===== config.mk =====
export PLATFORM = ihp-sg13g2
export DESIGN_NAME = op_stream_decoder
export DESIGN_NICKNAME = d
export VERILOG_FILES = /design/src/rtl/opdec_pkg.sv /design/src/rtl/sample_fifo.sv /design/src/rtl/op_stream_decoder.sv
export SDC_FILE = /design/constraint.sdc
export NUM_CORES = 1
export LEC_CHECK = 0
export BUFFER_PORTS_ARGS = -buffer_cell sg13g2_buf_2
export CAP_MARGIN = 20
export CORE_ASPECT_RATIO = 1.4
export CORE_UTILIZATION = 60
export DETAILED_ROUTE_END_ITERATION = 16
export PLACE_DENSITY_LB_ADDON = 0.3
export SETUP_SLACK_MARGIN = 0.3
export SYNTH_ARGS = -nofsm -noshare
export SYNTH_HDL_FRONTEND = slang
export SYNTH_SLANG_ARGS = --single-unit

===== constraint.sdc =====
create_clock -name clk -period 2.5 [get_ports clk]
set_clock_uncertainty 0.2 [all_clocks]
set_input_delay 0.25 -clock clk [delete_from_list [all_inputs] [get_ports clk]]
set_output_delay 0.25 -clock clk [all_outputs]
set_load 0.03 [all_outputs]

===== src/rtl/opdec_pkg.sv =====
// opdec_pkg: constants and types shared by the op stream decoder.
//   - Opcode bytes, checked against op[15:8], and the full power-on word.
//   - audio_mode encodings. The FSM state values equal these encodings, so
//     audio_mode is the state register itself.
//   - classify_op(): maps a 16-bit op word to its op class.
package opdec_pkg;

    localparam logic [7:0]  OP_START22  = 8'h1f;
    localparam logic [7:0]  OP_START44  = 8'h0f;
    localparam logic [7:0]  OP_SAMPLE   = 8'hc7;
    localparam logic [7:0]  OP_ALL1     = 8'hff;
    localparam logic [15:0] OP_POWER_ON = 16'hc5ef;

    localparam logic [1:0] AUDIO_IDLE = 2'b00;
    localparam logic [1:0] AUDIO_22K  = 2'b01;
    localparam logic [1:0] AUDIO_44K  = 2'b10;

    typedef enum logic [1:0] {
        ST_IDLE  = AUDIO_IDLE,
        ST_RUN22 = AUDIO_22K,
        ST_RUN44 = AUDIO_44K
    } state_t;

    typedef enum logic [2:0] {
        OPC_UNKNOWN,
        OPC_START22,
        OPC_START44,
        OPC_SAMPLE,
        OPC_ALL1,
        OPC_POWER_ON
    } op_class_t;

    // The power-on word is matched in full first. Its high byte (0xc5) does
    // not collide with any other opcode byte.
    function automatic op_class_t classify_op(input logic [15:0] w);
        op_class_t c;
        c = OPC_UNKNOWN;
        if (w == OP_POWER_ON) begin
            c = OPC_POWER_ON;
        end else begin
            case (w[15:8])
                OP_START22: c = OPC_START22;
                OP_START44: c = OPC_START44;
                OP_SAMPLE:  c = OPC_SAMPLE;
                OP_ALL1:    c = OPC_ALL1;
                default:    c = OPC_UNKNOWN;
            endcase
        end
        return c;
    endfunction

endpackage


===== src/rtl/sample_fifo.sv =====
// sample_fifo: synchronous FIFO for the decoded sample bytes.
// Parameters: DEPTH (power of two, >= 2), WIDTH (data width).
// Ports:
//   clk, reset     clock and asynchronous active-high reset
//   push/push_data write one entry (ignored when full)
//   pop/pop_data   pop_data always shows the head entry; pop removes it
//                  (ignored when empty)
//   flush          empties the FIFO; wins over a push or pop in the same cycle
//   full, empty    occupancy flags
module sample_fifo #(
    parameter int DEPTH = 4,
    parameter int WIDTH = 8
) (
    input  logic             clk,
    input  logic             reset,
    input  logic             push,
    input  logic [WIDTH-1:0] push_data,
    input  logic             pop,
    output logic [WIDTH-1:0] pop_data,
    input  logic             flush,
    output logic             full,
    output logic             empty
);

    localparam int AW = $clog2(DEPTH);

    logic [WIDTH-1:0] mem [DEPTH];
    logic [AW-1:0]    wr_ptr;
    logic [AW-1:0]    rd_ptr;
    logic [AW:0]      count;
    logic             do_push;
    logic             do_pop;

    assign full     = (count == (AW + 1)'(DEPTH));
    assign empty    = (count == '0);
    assign do_push  = push && !full;
    assign do_pop   = pop && !empty;
    assign pop_data = mem[rd_ptr];

    // DEPTH is a power of two, so the pointers wrap by natural overflow.
    always_ff @(posedge clk or posedge reset) begin
        if (reset) begin
            wr_ptr <= '0;
            rd_ptr <= '0;
            count  <= '0;
        end else if (flush) begin
            wr_ptr <= '0;
            rd_ptr <= '0;
            count  <= '0;
        end else begin
            if (do_push) begin
                wr_ptr <= wr_ptr + 1'b1;
            end
            if (do_pop) begin
                rd_ptr <= rd_ptr + 1'b1;
            end
            case ({do_push, do_pop})
                2'b10:   count <= count + 1'b1;
                2'b01:   count <= count - 1'b1;
                default: count <= count;
            endcase
        end
    end

    // The storage needs no reset: count and the pointers decide what is valid.
    always_ff @(posedge clk) begin
        if (do_push && !flush) begin
            mem[wr_ptr] <= push_data;
        end
    end

endmodule


===== src/rtl/op_stream_decoder.sv =====
// op_stream_decoder: decodes a stream of 16-bit op words into audio mode
// control, event pulses and a buffered stream of sample bytes.
// Optional feature: define OPDEC_STATS_EN to add the unknown_count output.
// Parameters:
//   FIFO_DEPTH  sample FIFO entries (power of two, >= 2)
//   RESET_RUN   consecutive all-1 ops that trigger a soft reset (>= 1)
//   TIMEOUT_CYC idle cycles in an audio mode before returning to idle (>= 2)
// Ports:
//   clk, reset                        clock, asynchronous active-high reset
//   op_valid, op, op_ready            op word input handshake
//   sample_valid, sample_data,
//   sample_ready                      sample byte output handshake
//   audio_mode                        00 idle, 01 22 kHz, 10 44 kHz (FSM state)
//   audio_start_pulse, power_on_pulse,
//   soft_reset_pulse                  one-cycle event pulses
//   orphan_sample                     sticky: a sample op arrived while idle
//   unknown_count                     (OPDEC_STATS_EN) saturating unknown-op count
//
// Handshakes: a transfer happens on a rising clock edge where valid and ready
// are both 1. A valid source holds its data stable until that edge; ready may
// change at any time and does not depend on valid. op_ready is !fifo_full;
// sample_valid is !fifo_empty.
module op_stream_decoder
    import opdec_pkg::*;
#(
    parameter int FIFO_DEPTH  = 4,
    parameter int RESET_RUN   = 2,
    parameter int TIMEOUT_CYC = 4096
) (
    input  logic        clk,
    input  logic        reset,
    input  logic        op_valid,
    input  logic [15:0] op,
    output logic        op_ready,
    output logic        sample_valid,
    output logic [7:0]  sample_data,
    input  logic        sample_ready,
    output logic [1:0]  audio_mode,
    output logic        audio_start_pulse,
    output logic        power_on_pulse,
    output logic        soft_reset_pulse,
    output logic        orphan_sample
`ifdef OPDEC_STATS_EN
    ,
    output logic [15:0] unknown_count
`endif
);

    localparam int IDLE_W = $clog2(TIMEOUT_CYC);
    localparam int ONES_W = $clog2(RESET_RUN + 1);

    state_t            state;
    state_t            state_next;
    op_class_t         op_class;
    logic [IDLE_W-1:0] idle_cnt;
    logic [ONES_W-1:0] ones_cnt;

    logic accept;
    logic is_start;
    logic is_sample;
    logic is_all1;
    logic soft_reset;
    logic clear_idle;
    logic timeout;
    logic fifo_push;
    logic fifo_pop;
    logic fifo_full;
    logic fifo_empty;

    assign op_ready     = !fifo_full;
    assign sample_valid = !fifo_empty;
    assign audio_mode   = state;

    assign accept    = op_valid && op_ready;
    assign op_class  = classify_op(op);
    assign is_start  = accept && (op_class == OPC_START22 || op_class == OPC_START44);
    assign is_sample = accept && (op_class == OPC_SAMPLE);
    assign is_all1   = accept && (op_class == OPC_ALL1);

    // The all-1 op that completes the run triggers the soft reset directly,
    // so the pulse lands one cycle after that op is accepted.
    assign soft_reset = is_all1 && (ones_cnt == ONES_W'(RESET_RUN - 1));

    // Only samples and starts count as activity for the idle timeout. A
    // clearing op in the timeout cycle keeps the mode alive.
    assign clear_idle = is_sample || is_start;
    assign timeout    = (state != ST_IDLE) && !clear_idle
                        && (idle_cnt == IDLE_W'(TIMEOUT_CYC - 1));

    assign fifo_push = is_sample && (state != ST_IDLE);
    assign fifo_pop  = sample_valid && sample_ready;

    sample_fifo #(
        .DEPTH (FIFO_DEPTH),
        .WIDTH (8)
    ) u_fifo (
        .clk       (clk),
        .reset     (reset),
        .push      (fifo_push),
        .push_data (op[7:0]),
        .pop       (fifo_pop),
        .pop_data  (sample_data),
        .flush     (soft_reset),
        .full      (fifo_full),
        .empty     (fifo_empty)
    );

    // Next-state logic. Soft reset outranks everything, then starts (which
    // also restart a running mode), then the idle timeout.
    always_comb begin
        state_next = state;
        if (soft_reset) begin
            state_next = ST_IDLE;
        end else if (accept && op_class == OPC_START22) begin
            state_next = ST_RUN22;
        end else if (accept && op_class == OPC_START44) begin
            state_next = ST_RUN44;
        end else if (timeout) begin
            state_next = ST_IDLE;
        end
    end

    always_ff @(posedge clk or posedge reset) begin
        if (reset) begin
            state             <= ST_IDLE;
            idle_cnt          <= '0;
            ones_cnt          <= '0;
            audio_start_pulse <= 1'b0;
            power_on_pulse    <= 1'b0;
            soft_reset_pulse  <= 1'b0;
            orphan_sample     <= 1'b0;
        end else begin
            state <= state_next;

            // The counter only runs while an audio mode is held; it can never
            // pass TIMEOUT_CYC-1 because the timeout then forces IDLE.
            if (state_next == ST_IDLE || clear_idle) begin
                idle_cnt <= '0;
            end else begin
                idle_cnt <= idle_cnt + 1'b1;
            end

            // Cycles without an accepted op leave the run count alone.
            if (accept) begin
                if (soft_reset || !is_all1) begin
                    ones_cnt <= '0;
                end else begin
                    ones_cnt <= ones_cnt + 1'b1;
                end
            end

            audio_start_pulse <= is_start;
            power_on_pulse    <= accept && (op_class == OPC_POWER_ON);
            soft_reset_pulse  <= soft_reset;

            if (soft_reset) begin
                orphan_sample <= 1'b0;
            end else if (is_sample && state == ST_IDLE) begin
                orphan_sample <= 1'b1;
            end
        end
    end

`ifdef OPDEC_STATS_EN
    always_ff @(posedge clk or posedge reset) begin
        if (reset) begin
            unknown_count <= '0;
        end else if (soft_reset) begin
            unknown_count <= '0;
        end else if (accept && op_class == OPC_UNKNOWN && unknown_count != 16'hffff) begin
            unknown_count <= unknown_count + 1'b1;
        end
    end
`endif

endmodule


=== Word level (Yosys, flattened, before mapping) ===
Memories as Yosys holds them, arrays and structs flattened.
Index checks and enable logic that the tools add are counted.
Widths: inputs -> output; s select.

* Register bits: 27
* Logic and storage cells: 83
* Memories: 1
* RAM bits: 32
* Input port bits: 20

* $add $sub $neg: 6
* Mux-type cells: 18
* Reduce and logical (&&, ||, !) cells: 33
* Eq/ne operators: 15

{| class="wikitable"
|+ Memories
! memory !! words !! bits a word !! rd ports !! clocked after Yosys merged registers in !! write ports !! RTL line !! source
|-
| u_fifo.mem || 4 || 8 || 1 || 0 || 1 || sample_fifo.sv:27 || <nowiki>logic [WIDTH-1:0] mem [DEPTH];</nowiki>
|}

{| class="wikitable"
|+ Operators by type and width
! operator !! number
|-
| $mux 2 || 9
|-
| $eq 16x16->1 const B || 1
|-
| $eq 8x8->1 const B || 2
|-
| $logic_and 1x1->1 || 16
|-
| $add 12x1->12 const B || 1
|-
| $eq 12x12->1 const B || 1
|-
| $mux 12 || 1
|-
| $pmux 3 s4 || 1
|-
| $eq 3x3->1 const B || 3
|-
| $eq 8x4->1 const B || 1
|-
| $eq 8x5->1 const B || 1
|-
| $reduce_bool 2->1 || 4
|-
| $add 2x1->2 const B || 3
|-
| $eq 3x2->1 const B || 2
|-
| $mux 3 || 2
|-
| $pmux 3 s2 || 1
|-
| $logic_not 1->1 || 5
|-
| $eq 2x1->1 const B || 2
|-
| $logic_not 2->1 || 2
|-
| $logic_or 1x1->1 || 4
|-
| $mux 1 || 4
|-
| $add 3x1->3 const B || 1
|-
| $eq 3x1->1 const B || 1
|-
| $logic_not 3->1 || 1
|-
| other kinds (3) || 3
|}

=== Depth between registers and ports, before layout ===
Gate-level depths: netlist of the first run.

* Word-level depth: 17
* Gate-level depth with buffers: 7
* Mapped depth without buffers: 5

=== By module ===
Synthesis of the first run repeated with hierarchy kept, for this count alone.

* Cell total of the unflattened synthesis: 237
* Area, all modules: 5167.4 um^2

{| class="wikitable"
|+ By module, submodules not included
! module !! area each (um^2) !! times used !! cells an instance !! seq. area each (um^2)
|-
| sample_fifo || 3373.0 || 1 || 132 || 1910.6
|-
| op_stream_decoder || 1794.4 || 1 || 105 || 979.8
|}

=== Worst setup path before layout of the first run ===
OpenSTA, ideal clock, no wires.

* Path type: in2reg
* From: input op[8]
* To: memory u_fifo.mem[3][0]
* Stages on the path: 7
* Required time: 2.182 ns
* Arrival: 1.135 ns
* Setup time: 0.118 ns
* Setup slack: 1.048 ns
* Buffers on the path: 2
* Cell sequence: nand4_1 a21oi_2 and3_2 buf_4 nand3_1 buf_4 mux2_1

* Longest elaborated chain between the ends: 10
* Elaborated cells between the ends (all ways): 18

{| class="wikitable"
|+ RTL lines
! what !! RTL line !! source
|-
| start: declaration || op_stream_decoder.sv:33 || <nowiki>input logic [15:0] op,</nowiki>
|-
| $eq 8x8->1 (tied with other cells) || opdec_pkg.sv:41 || <nowiki>case (w[15:8])</nowiki>
|-
| $pmux 3 s4 || opdec_pkg.sv:41 ||
|-
| $mux 3 * || opdec_pkg.sv:38 || <nowiki>if (w == OP_POWER_ON) begin</nowiki>
|-
| $eq 3x2->1 or $eq 3x3->1 (tied branches) || op_stream_decoder.sv:77, op_stream_decoder.sv:78 ||
|-
| $logic_and 1x1->1 (on tied branches) || op_stream_decoder.sv:77, op_stream_decoder.sv:78 ||
|-
| $logic_and 1x1->1 (on tied branches) || op_stream_decoder.sv:90, op_stream_decoder.sv:82 ||
|-
| $logic_and 1x1->1 or $logic_not 1->1 (tied branches) || sample_fifo.sv:36, sample_fifo.sv:67 ||
|-
| $logic_and 1x1->1 * || sample_fifo.sv:67 || <nowiki>if (do_push && !flush) begin</nowiki>
|-
| $mux 1 * || sample_fifo.sv:67 ||
|-
| $mux 1 (implied by the code) * || sample_fifo.sv:68 || <nowiki>mem[wr_ptr] <= push_data;</nowiki>
|-
| end: declaration || sample_fifo.sv:27 ||
|}

Every way passes the cells marked *; elsewhere a longest branch is shown, timed or not.

=== Worst setup path after layout of the first run ===
* From: input op[9]
* To: memory u_fifo.mem[2][7]

The elaborated chain is that of the path after synthesis.

==> results by group, run 1 <==
Global route
  – GRT Resource Usage Total: 0.0730
  – First-pass GRT wire length: 13,000 microns
  – Largest net degree at the start of global routing: 17
  – Grt total ovfl: 0
  – Vias in the first global route: 2,084
  – Antenna violations before repair: 0

Placed design
  – PortBufs: 35
  – Gpl congestion: a little under 0.5
  – DP HPWL: 5990 microns
  – Cells after DPL: between 300 and 400

Synth
  – Cell count after synthesis: ~230
  – Mux share of post-synthesis cell area: 0.173
  – YS warnings: 1
  – Largest family of logic cells by synthesized area: multiplexers
  – Syn Std Cell Area: 5100 sq um
  – Seq/Total Area, Yosys: 0.566
  – Library cells used by synthesis: 31
  – Simple-Gate Fraction of Synth Area: 0.153
  – Ys flop type: dfrbpq_1
  – Xor-xnor portion of the synthesized cell area: 0.0455
  – Number of synthesized register bits: 59
  – Mean Syn Cell Area: ~22 sq um
  – Compound-Gate Fraction of Synth Area: 0.0331

Drt
  – Drt pass-1 iters: 4
  – Total wire length: 7950 microns
  – Initial drt markers: 94
  – Drt via density: roughly 5.8
  – Routed Antenna Nets: 0
  – DRC viols: 0
  – Via count: a little under 2,000
  – Wire per inst: 23.3 microns

Setup path
  – R2R setup slack: ~0.77 ns
  – Worst EP arrival: roughly 1.9 ns
  – Setup crit start kind: input pin
  – CP endpoint kind: flop
  – Reg2reg path depth: 5
  – Crit path kind: in -> reg
  – Critical Path RT: 2.51 ns
  – Reg-to-Reg Start: u_fifo.count[0]
  – Crit Path Max Fanout: 8
  – Crit path launch: op[9]

Final layout
  – Final cell count without fillers: roughly 340
  – Area of the multi-input gates: just over 2000 sq um
  – Layout cell share with drive strength beyond 1: 0.170
  – Area growth from synthesis to layout: 24.1%
  – Filler cell count: 292
  – Final #Nets: around 360
  – Util after Layout: 0.774
  – # diodes: 0
  – Seq. cell area: 2890 sq um

Floorplanning
  – Tapcell Cnt: 0
  – I/O pin count: 36
  – Chip height: between 100 and 150 microns
  – Core area: 8180 sq um
  – Row count: 28
  – Die width: around 110 microns
  – Die Area: approximately 16,000 sq um
  – Initial Util: 0.624

Run status
  – Failing checks: fanout limit
  – Outcome: finished, violations left

Pwr
  – Pleak: between 150 and 200 nW
  – Cell Pwr Density: 384 nW/um^2
  – Total Power: roughly 2.4 mW
  – Gate power share: 0.136
  – Clock network fraction of total power: 0.307
  – Switching part of the total: 0.172
  – Reg power frac: 0.557
  – VDD IR-drop max: about 8 mV
  – Switching power: about 0.42 mW
  – Int Pwr: 2.01 mW

Clock tree
  – Post-CTS setup repair buffer count: 0
  – Clock sink count: 59
  – Clock buffer depth: 2
  – TritonCTS clock tree: done
  – Hold-fix buffers, CTS: 16
  – Skew-Pair Late Insertion Delay: 0.33 ns
  – Clock Tree Root: buf_4
  – Post-CTS sizing: 0
  – H-tree depth: 4
  – Clock slew at reported path FFs: ~0.030 ns
  – Cts bufs inserted: 17

Flow run
  – Max_cap viols: 0

Timing
  – Final Max Tran Viols: 0
  – Setup tns final: 0 ns
  – Worst Hold Slack: ~0.0026 ns
  – Headroom to the max-slew limit: 0.807
  – Fmax: 538 MHz
  – Worst-Margin Slew: 0.483 ns
  – RSZ-0062 raised after global routing: no
  – Final setup fails: 0
  – Max-fanout violation count: 1
  – Fin crit period: 1.86 ns
  – Final Hold Fails: 0
  – Crit share post-route: 0.743

Min path
  – Worst hold path depth: 4
  – Min-delay src: op_valid
  – Worst hold path class: in -> reg
routing by layer:
metal,GRT usage,wire length (microns),vias up
Metal1,-,-,1071
Metal2,0.190,4680,886
Metal3,0.110,3160,24
Metal4,0,105,0
Metal5,0,0,-
placed cells by master, fill, tap and decap left out, drive strengths merged, types with 2 or more instances in the layout:
master       instances
buf                 64
dfrbpq              59
mux2                32
tiehi               32
inv                 16
dlygate4sd3         16
nor3                15
nor2                14
nand2               14
nand3               13
xor2                 9
mux4                 8
xnor2                7
o21ai                6
and4                 5
a21oi                5
nor4                 5
nand4                4
or2                  3
a21o                 3
nand3b               3
nand2b               2
and2                 2
power groups by stage:
stage / Combinational, mW / Sequential, mW / Clock [mW]
after detailed placement: 0.316 / 1.37 / 0
after floorplan: 0.263 / 1.35 / 0
after global routing: 0.353 / 1.36 / 0.801
after global placement: 0.312 / 1.36 / 0
final: 0.330 / 1.35 / 0.748
after CTS: 0.329 / 1.35 / 0.759
through the flow:
step | setup slack, ns | area, sq um
6_report | 0.641 | 6330
5_1_grt | 0.523 | 6330
4_1_cts | 0.627 | 6330
3_5_place_dp | 0.668 | 5650
3_3_place_gp | 0.712 | 5650
2_1_floorplan | 1.05 | 5330
cell families after synthesis:
logic type      count (synthesis)
other cells                     1
xor+xnor                       16
compound gates                 16
flops                          59
buf+inv                        20
mux                            40
simple gates                   82
worst max-delay path: stages:
cell	delay [ns]
dlygate4sd3_1	0.35
buf_2	0.09
nand4_1	0.16
a21oi_2	0.15
and3_2	0.21
nand3b_1	0.42
mux2_1	0.23
cells in the mapped netlist, drive strengths merged, types with 6 or more instances:
cell | number | area (sq um)
nand2 | 14 | 102
nor3 | 15 | 136
nand3 | 13 | 118
inv | 11 | 59.9
buf | 9 | 79.8
mux2 | 32 | 581
o21ai | 6 | 54.4
nor2 | 14 | 102
xor2 | 9 | 131
mux4 | 8 | 305
dfrbpq | 59 | 2890
xnor2 | 7 | 102
path summary, 6_finish.rpt:
check                                   end
setup / recovery           u_fifo.mem[2][7]
hold / removal                  ones_cnt[0]
setup reg to reg           u_fifo.mem[2][7]
hold reg to reg                 ones_cnt[1]
max in group asynchronous       idle_cnt[2]
min in group asynchronous  u_fifo.wr_ptr[0]
sequential cells by signal, summed over array words and instances, names as in the netlist:
name / count
orphan_sample: 1
u_fifo.wr_ptr: 2
audio_start_pulse: 1
ones_cnt: 2
power_on_pulse: 1
audio_mode: 2
u_fifo.rd_ptr: 2
u_fifo.count: 3
u_fifo.mem: 32
idle_cnt: 12
soft_reset_pulse: 1
final cells by class:
cell class	count	share of cell area
clock buffer	17	0.0619
multi-input combinational	154	0.326
tie	32	0.0367
sequential	59	0.456
inverter	11	0.00945
clock inverter	5	0.00430
timing repair buffer	63	0.105
Note: power is estimated with default switching activity, not from simulation.
==> run 2: changes to the inputs <==
--- a/config.mk
+++ b/config.mk
@@ -8,7 +8,7 @@
 export BUFFER_PORTS_ARGS = -buffer_cell sg13g2_buf_2
 export CAP_MARGIN = 20
 export CORE_ASPECT_RATIO = 1.4
-export CORE_UTILIZATION = 60
+export CORE_UTILIZATION = 52
 export DETAILED_ROUTE_END_ITERATION = 16
 export PLACE_DENSITY_LB_ADDON = 0.3
 export SETUP_SLACK_MARGIN = 0.3
==> constraint.sdc (replaced) <==
create_clock -name clk -period 1.55 [get_ports clk]
set_clock_uncertainty 0.2 [all_clocks]
set_input_delay 0.155 -clock clk [delete_from_list [all_inputs] [get_ports clk]]
set_output_delay 0.155 -clock clk [all_outputs]
set_load 0.03 [all_outputs]
==> results by group, run 2 (synthesized netlist as in run 1, its figures left out) <==
Placed design
  – PortBufs: 35 (unchanged)
  – Cells after DPL: 311 (+2.6%)
  – Gpl congestion: 0.494 (+1.6%)
  – DP HPWL: 6420 microns (+7.2%)

Timing
  – Fmax: 750 MHz
  – Final setup fails: 0 (unchanged)
  – Worst-Margin Slew: 0.220 ns (-0.263 ns)
  – Final Hold Fails: 0 (unchanged)
  – Headroom to the max-slew limit: 0.912 (+0.105)
  – Setup tns final: 0 ns (unchanged)
  – Final Max Tran Viols: 0 (unchanged)
  – RSZ-0062 raised after global routing: yes
  – Crit share post-route: 0.861
  – Max-fanout violation count: 1 (unchanged)
  – Fin crit period: between 1 and 1.5 ns

Final layout
  – Area of the multi-input gates: 2170 sq um (+4.8%)
  – Area growth from synthesis to layout: 39.1%
  – Final cell count without fillers: 390 (+14%)
  – Final #Nets: 397 (+11%)
  – Most frequent cells in the layout: dfrbpq_1 (48), buf_1 (38), mux2_1 (32), buf_2 (32), tiehi (32)
  – Max reg flops: 32 (unchanged)
  – Seq. cell area: 2910 sq um (+0.69%)
  – Commonest non-fill, non-tap cell in the layout: dfrbpq_1
  – Layout cell share with drive strength beyond 1: 0.267 (+0.0966)
  – Biggest regs: u_fifo.mem: 32 flops, idle_cnt: 12 flops, u_fifo.count: 3 flops
  – Most flops, register: u_fifo.mem
  – # diodes: 0 (unchanged)
  – Filler cell count: 381 (+30%)

Global route
  – Metal2 Usage GRT: 0.213 (+0.0232)
  – Metal4 global-route usage: 0.00179 (+0.00179)
  – Antenna violations before repair: 0 (unchanged)
  – Routing usage on Metal3: 0.0987 (-0.0109)
  – First-pass GRT wire length: 14,800 microns (+13%)
  – Largest net degree at the start of global routing: 17 (unchanged)
  – GRT Resource Usage Total: 0.0751 (+0.00206)
  – Grt total ovfl: 0 (unchanged)
  – Vias in the first global route: 2,214 (+6.2%)
  – Busiest grt layer: Metal2

Pwr
  – VDD IR-drop max: 3.14 mV (-60%)
  – Clock network fraction of total power: 0.315 (+0.008)
  – Switching power: 0.782 mW (+87%)
  – Pleak: 202 nW (+21%)
  – Cell Pwr Density: 595 nW/um^2 (+55%)
  – Reg power frac: 0.515 (-0.042)
  – Switching part of the total: 0.185 (+0.0134)
  – Total Power: 4.23 mW (+74%)
  – Gate power share: 0.170 (+0.034)
  – Int Pwr: 3.44 mW (+71%)

Floorplanning
  – Core area: 9420 sq um (+15%)
  – Die width: 119 microns (+5.1%)
  – Row count: 30 (+7.1%)
  – I/O pin count: 36 (unchanged)
  – Die Area: 18,100 sq um (+11%)
  – Chip height: 152 microns (+5.6%)
  – Initial Util: 0.542 (-0.0820)
  – Tapcell Cnt: 0 (unchanged)

Clock tree
  – Clock slew at reported path FFs: 0.03 ns (about the same)
  – Skew-Pair Late Insertion Delay: 0.33 ns (about the same)
  – Clock sink count: 59 (unchanged)
  – Cts bufs inserted: 17 (unchanged)
  – TritonCTS clock tree: done
  – Clock buffer depth: 2 (unchanged)
  – Clock Tree Root: buf_4
  – H-tree depth: 4 (unchanged)

Run status
  – Outcome: finished, violations left
  – Failing checks: fanout limit

Setup path
  – Reg2reg path depth: 7 (+2)
  – Crit Path Max Fanout: 8 (unchanged)
  – CP endpoint kind: output port
  – Crit path kind: reg -> out
  – Critical Path RT: 1.19 ns (-1.32 ns)
  – Worst EP arrival: 0.98 ns (-0.88 ns)
  – Setup crit start kind: flop

Drt
  – DRC viols: 0 (unchanged)
  – Drt via density: 5.77 (-0.65%)
  – Drt pass-1 iters: 4 (unchanged)
  – Initial drt markers: 143 (+52%)
  – Wire per inst: 25.1 microns (+7.5%)
  – Routed Antenna Nets: 0 (unchanged)
  – Total wire length: 9780 microns (+23%)
  – Via count: 2,251 (+14%)

Flow run
  – Max_cap viols: 0 (unchanged)

Min path
  – Worst hold path class: in -> async
## run 2: per-stage QoR
| stage | hold WS (ns) | cell area, sq um | setup slack, ns | util |
|---|---|---|---|---|
| floorplan | 0.0137 | 5370 | 0.121 | - |
| CTS | -0.215 | 6790 | 0.210 | 0.721 |
| finish | 0.0104 | 7100 | 0.216 | 0.754 |
| detailed placement | 0.0764 | 5740 | 0.0419 | 0.610 |
| global placement | 0.0762 | 5740 | 0.0688 | 0.610 |
| global route | 0.0182 | 7100 | 0.163 | 0.754 |
## run 2: metal layers
| metal | wire [microns] | vias up |
|---|---|---|
| Metal1 | - | 1167 |
| Metal2 | 5730 | 1011 |
| Metal3 | 3610 | 71 |
| Metal4 | 432 | 2 |
| Metal5 | 0 | - |
## run 2: power by group through the flow
| stage | Combinational, mW | Sequential (mW) | Clock [mW] |
|---|---|---|---|
| after floorplan | 0.427 | 2.19 | 0 |
| after detailed placement | 0.537 | 2.20 | 0 |
| after global placement | 0.526 | 2.20 | 0 |
| after global routing | 0.759 | 2.18 | 1.43 |
| after CTS | 0.640 | 2.17 | 1.35 |
| final | 0.717 | 2.18 | 1.33 |
## run 2: path summary, 6_finish.rpt
check,startpoint,endpoint,slack [ns]
min in group clk,op[8],ones_cnt[0],0.01
hold / removal,reset,u_fifo.count[1],0.01
max in group asynchronous,reset,idle_cnt[7],0.87
setup / recovery,u_fifo.rd_ptr[0],sample_data[3],0.22
setup reg to reg,idle_cnt[0],idle_cnt[1],0.23
hold reg to reg,orphan_sample,orphan_sample,0.11
## run 2: layout make-up
| cell class | instances | area share |
|---|---|---|
| tie | 32 | 0.0327 |
| timing repair buffer | 102 | 0.175 |
| sequential | 59 | 0.410 |
| inverter | 11 | 0.00843 |
| clock buffer | 27 | 0.0654 |
| clock inverter | 5 | 0.00383 |
| multi-input combinational | 154 | 0.305 |
## run 2: critical path, cell delays in order, from the launching register on
cell	delay, ns
dfrbpq_2	0.21
buf_16	0.10
mux4_1	0.24
buf_4	0.11
## run 2: repair_timing
action | in CTS | in global routing
setup buffers | 13 | 14
pin swaps | 9 | 8
endpoints found under the hold margin | 42 | 2
hold buffers | 15 | 5
endpoints found under the setup margin | 63 | 64
gates cloned | 0 | 0
gates resized for setup | 36 | 24
==> run 3: changes to the inputs <==
--- a/config.mk
+++ b/config.mk
@@ -10,7 +10,7 @@
 export CORE_ASPECT_RATIO = 1.4
 export CORE_UTILIZATION = 52
 export DETAILED_ROUTE_END_ITERATION = 16
-export PLACE_DENSITY_LB_ADDON = 0.3
+export PLACE_DENSITY = 0.84
 export SETUP_SLACK_MARGIN = 0.3
 export SYNTH_ARGS = -nofsm -noshare
 export SYNTH_HDL_FRONTEND = slang
==> results by group, run 3 (synthesized netlist as in run 1, its figures left out) <==
Clock tree
  – Cts bufs inserted: 17 (unchanged)
  – Clock slew at reported path FFs: 0.03 ns (about the same)
  – Clock Tree Root: buf_4
  – Skew-Pair Late Insertion Delay: 0.33 ns (about the same)
  – H-tree depth: 4 (unchanged)
  – Clock buffer depth: 2 (unchanged)
  – Clock sink count: 59 (unchanged)
  – TritonCTS clock tree: done

Global route
  – Largest net degree at the start of global routing: 17 (unchanged)
  – Antenna violations before repair: 0 (unchanged)
  – Grt total ovfl: 0 (unchanged)
  – Vias in the first global route: 2,160 (-2.4%)
  – First-pass GRT wire length: 14,500 microns (-1.9%)
  – GRT Resource Usage Total: 0.0740 (-0.00101)

Timing
  – Final setup fails: 0 (unchanged)
  – Headroom to the max-slew limit: 0.922 (+0.00989)
  – Fmax: 746 MHz (-0.46%)
  – RSZ-0062 raised after global routing: yes
  – Worst-Margin Slew: 0.195 ns (-0.0248 ns)
  – Fin crit period: 1.34 ns (+0.00613 ns)
  – Crit share post-route: 0.865 (+0.00395)
  – Final Hold Fails: 0 (unchanged)
  – Setup tns final: 0 ns (unchanged)
  – Worst Hold Slack: 0.0196 ns (+0.00927 ns)
  – Final Max Tran Viols: 0 (unchanged)
  – Max-fanout violation count: 1 (unchanged)

Min path
  – Worst hold path class: in -> reg
  – Min-delay src: op[8]

Final layout
  – Most frequent cells in the layout: dfrbpq_1 (50), buf_1 (37), mux2_1 (32), tiehi (32), buf_2 (31)
  – Final Cell Area: 7050 sq um (-0.74%)
  – Layout cell share with drive strength beyond 1: 0.250 (-0.0167)
  – Biggest regs: u_fifo.mem: 32 flops, idle_cnt: 12 flops, u_fifo.count: 3 flops
  – Area growth from synthesis to layout: 38.1%
  – Area of the multi-input gates: 2140 sq um (-1.1%)
  – Max reg flops: 32 (unchanged)
  – Util after Layout: 0.749 (-0.00559)
  – Filler cell count: 366 (-3.9%)
  – Final #Nets: 395 (-0.50%)
  – Seq. cell area: 2910 sq um (-0.12%)
  – Commonest non-fill, non-tap cell in the layout: dfrbpq_1
  – # diodes: 0 (unchanged)
  – Most flops, register: u_fifo.mem

Floorplanning
  – Die width: 119 microns (unchanged)
  – Core area: 9420 sq um (unchanged)
  – I/O pin count: 36 (unchanged)
  – Die Area: 18,100 sq um (unchanged)
  – Initial Util: 0.542 (unchanged)
  – Tapcell Cnt: 0 (unchanged)
  – Row count: 30 (unchanged)
  – Chip height: 152 microns (unchanged)

Drt
  – Drt pass-1 iters: 4 (unchanged)
  – DRC viols: 0 (unchanged)
  – Routed Antenna Nets: 0 (unchanged)
  – Initial drt markers: 84 (-41%)
  – Via count: 2,191 (-2.7%)
  – Drt via density: 5.65 (-2.2%)
  – Total wire length: 9410 microns (-3.8%)
  – Wire per inst: 24.3 microns (-3.3%)

Placed design
  – PortBufs: 35 (unchanged)
  – Area post-placement: 5740 sq um (about the same)
  – DP HPWL: 6220 microns (-3.1%)
  – Gpl congestion: 0.507 (+2.6%)

Setup path
  – Crit-path slowest cell: mux4_1
  – Crit path launch: u_fifo.rd_ptr[0]
  – Crit path kind: reg -> out
  – Setup crit start kind: flop
  – Critical Path RT: 1.19 ns (about the same)
  – CP max stage delay: 0.25 ns (about the same)
  – R2R setup slack: 0.22 ns (about the same)
  – Worst EP arrival: 0.99 ns (about the same)
  – CP endpoint kind: output port
  – CP Cell Sequence: buf_16, mux4_1, buf_4
  – Crit Path Max Fanout: 8 (unchanged)
  – Reg-to-Reg Start: idle_cnt[0]

Flow run
  – Max_cap viols: 0 (unchanged)

Run status
  – Outcome: finished, violations left
  – Failing checks: fanout limit

Pwr
  – Pleak: 208 nW (+3.2%)
  – VDD IR-drop max: 3.08 mV (-1.9%)
  – Cell Pwr Density: 595 nW/um^2 (about the same)
run 3: changes by cell type in the layout (fill, tap and decap cells not counted), sizes merged:
cell / change
buf: -2
run 3: worst paths after layout:
path	depth (start not counted)	to
max	3	sample_data[3]
min	5	audio_start_pulse
max reg2reg	7	audio_mode[1]
min reg2reg	2	ones_cnt[1]
max in group asynchronous	4	idle_cnt[10]
min in group asynchronous	3	idle_cnt[0]
run 3: through the flow:
stage                     setup slack [ns]  total power [mW]  instances
after floorplan                      0.121              2.62        265
after global placement               0.107              2.73        311
after detailed placement            0.0661              2.74        311
after CTS                            0.198              4.15        376
after global routing                 0.144              4.33        388
final                                0.210              4.20        388
run 3: where the power goes:
| part | total, mW | switching, mW | internal, mW |
|---|---|---|---|
| Clock | 1.32 | 0.461 | 0.858 |
| Sequential | 2.17 | 0.0309 | 2.14 |
| Combinational | 0.702 | 0.274 | 0.428 |
run 3: worst max-delay path: cells and delay by family (launching register included):
| family | cells | cell delay [ns] |
|---|---|---|
| mux | 1 | 0.25 |
| flops | 1 | 0.21 |
| buf+inv | 2 | 0.20 |
run 3: what timing repair did:
item                                    4_1_cts  5_1_grt
gates cloned                                  0        0
hold endpoints to repair                     46        0
gates resized for setup                      33       20
hold buffers                                 21        0
setup buffers                                12       13
endpoints found under the setup margin       60       64
pin swaps                                     8        8
run 3: cell type report:
type | instances | share of cell area
Tie cell | 32 | 0.0329
Inverter | 11 | 0.00849
Clock buffer | 27 | 0.0659
Multi-Input combinational cell | 154 | 0.304
Timing Repair Buffer | 100 | 0.172
Sequential cell | 59 | 0.412
Clock inverter | 5 | 0.00386
run 3: routing by layer:
| layer | global-route usage | vias up | part of all wire | routed length (microns) |
|---|---|---|---|---|
| Metal1 | - | 1159 | - | - |
| Metal2 | 0.214 | 994 | 0.62 | 5800 |
| Metal3 | 0.0953 | 38 | 0.36 | 3420 |
| Metal4 | 0 | 0 | 0.020 | 191 |
| Metal5 | 0 | - | 0 | 0 |
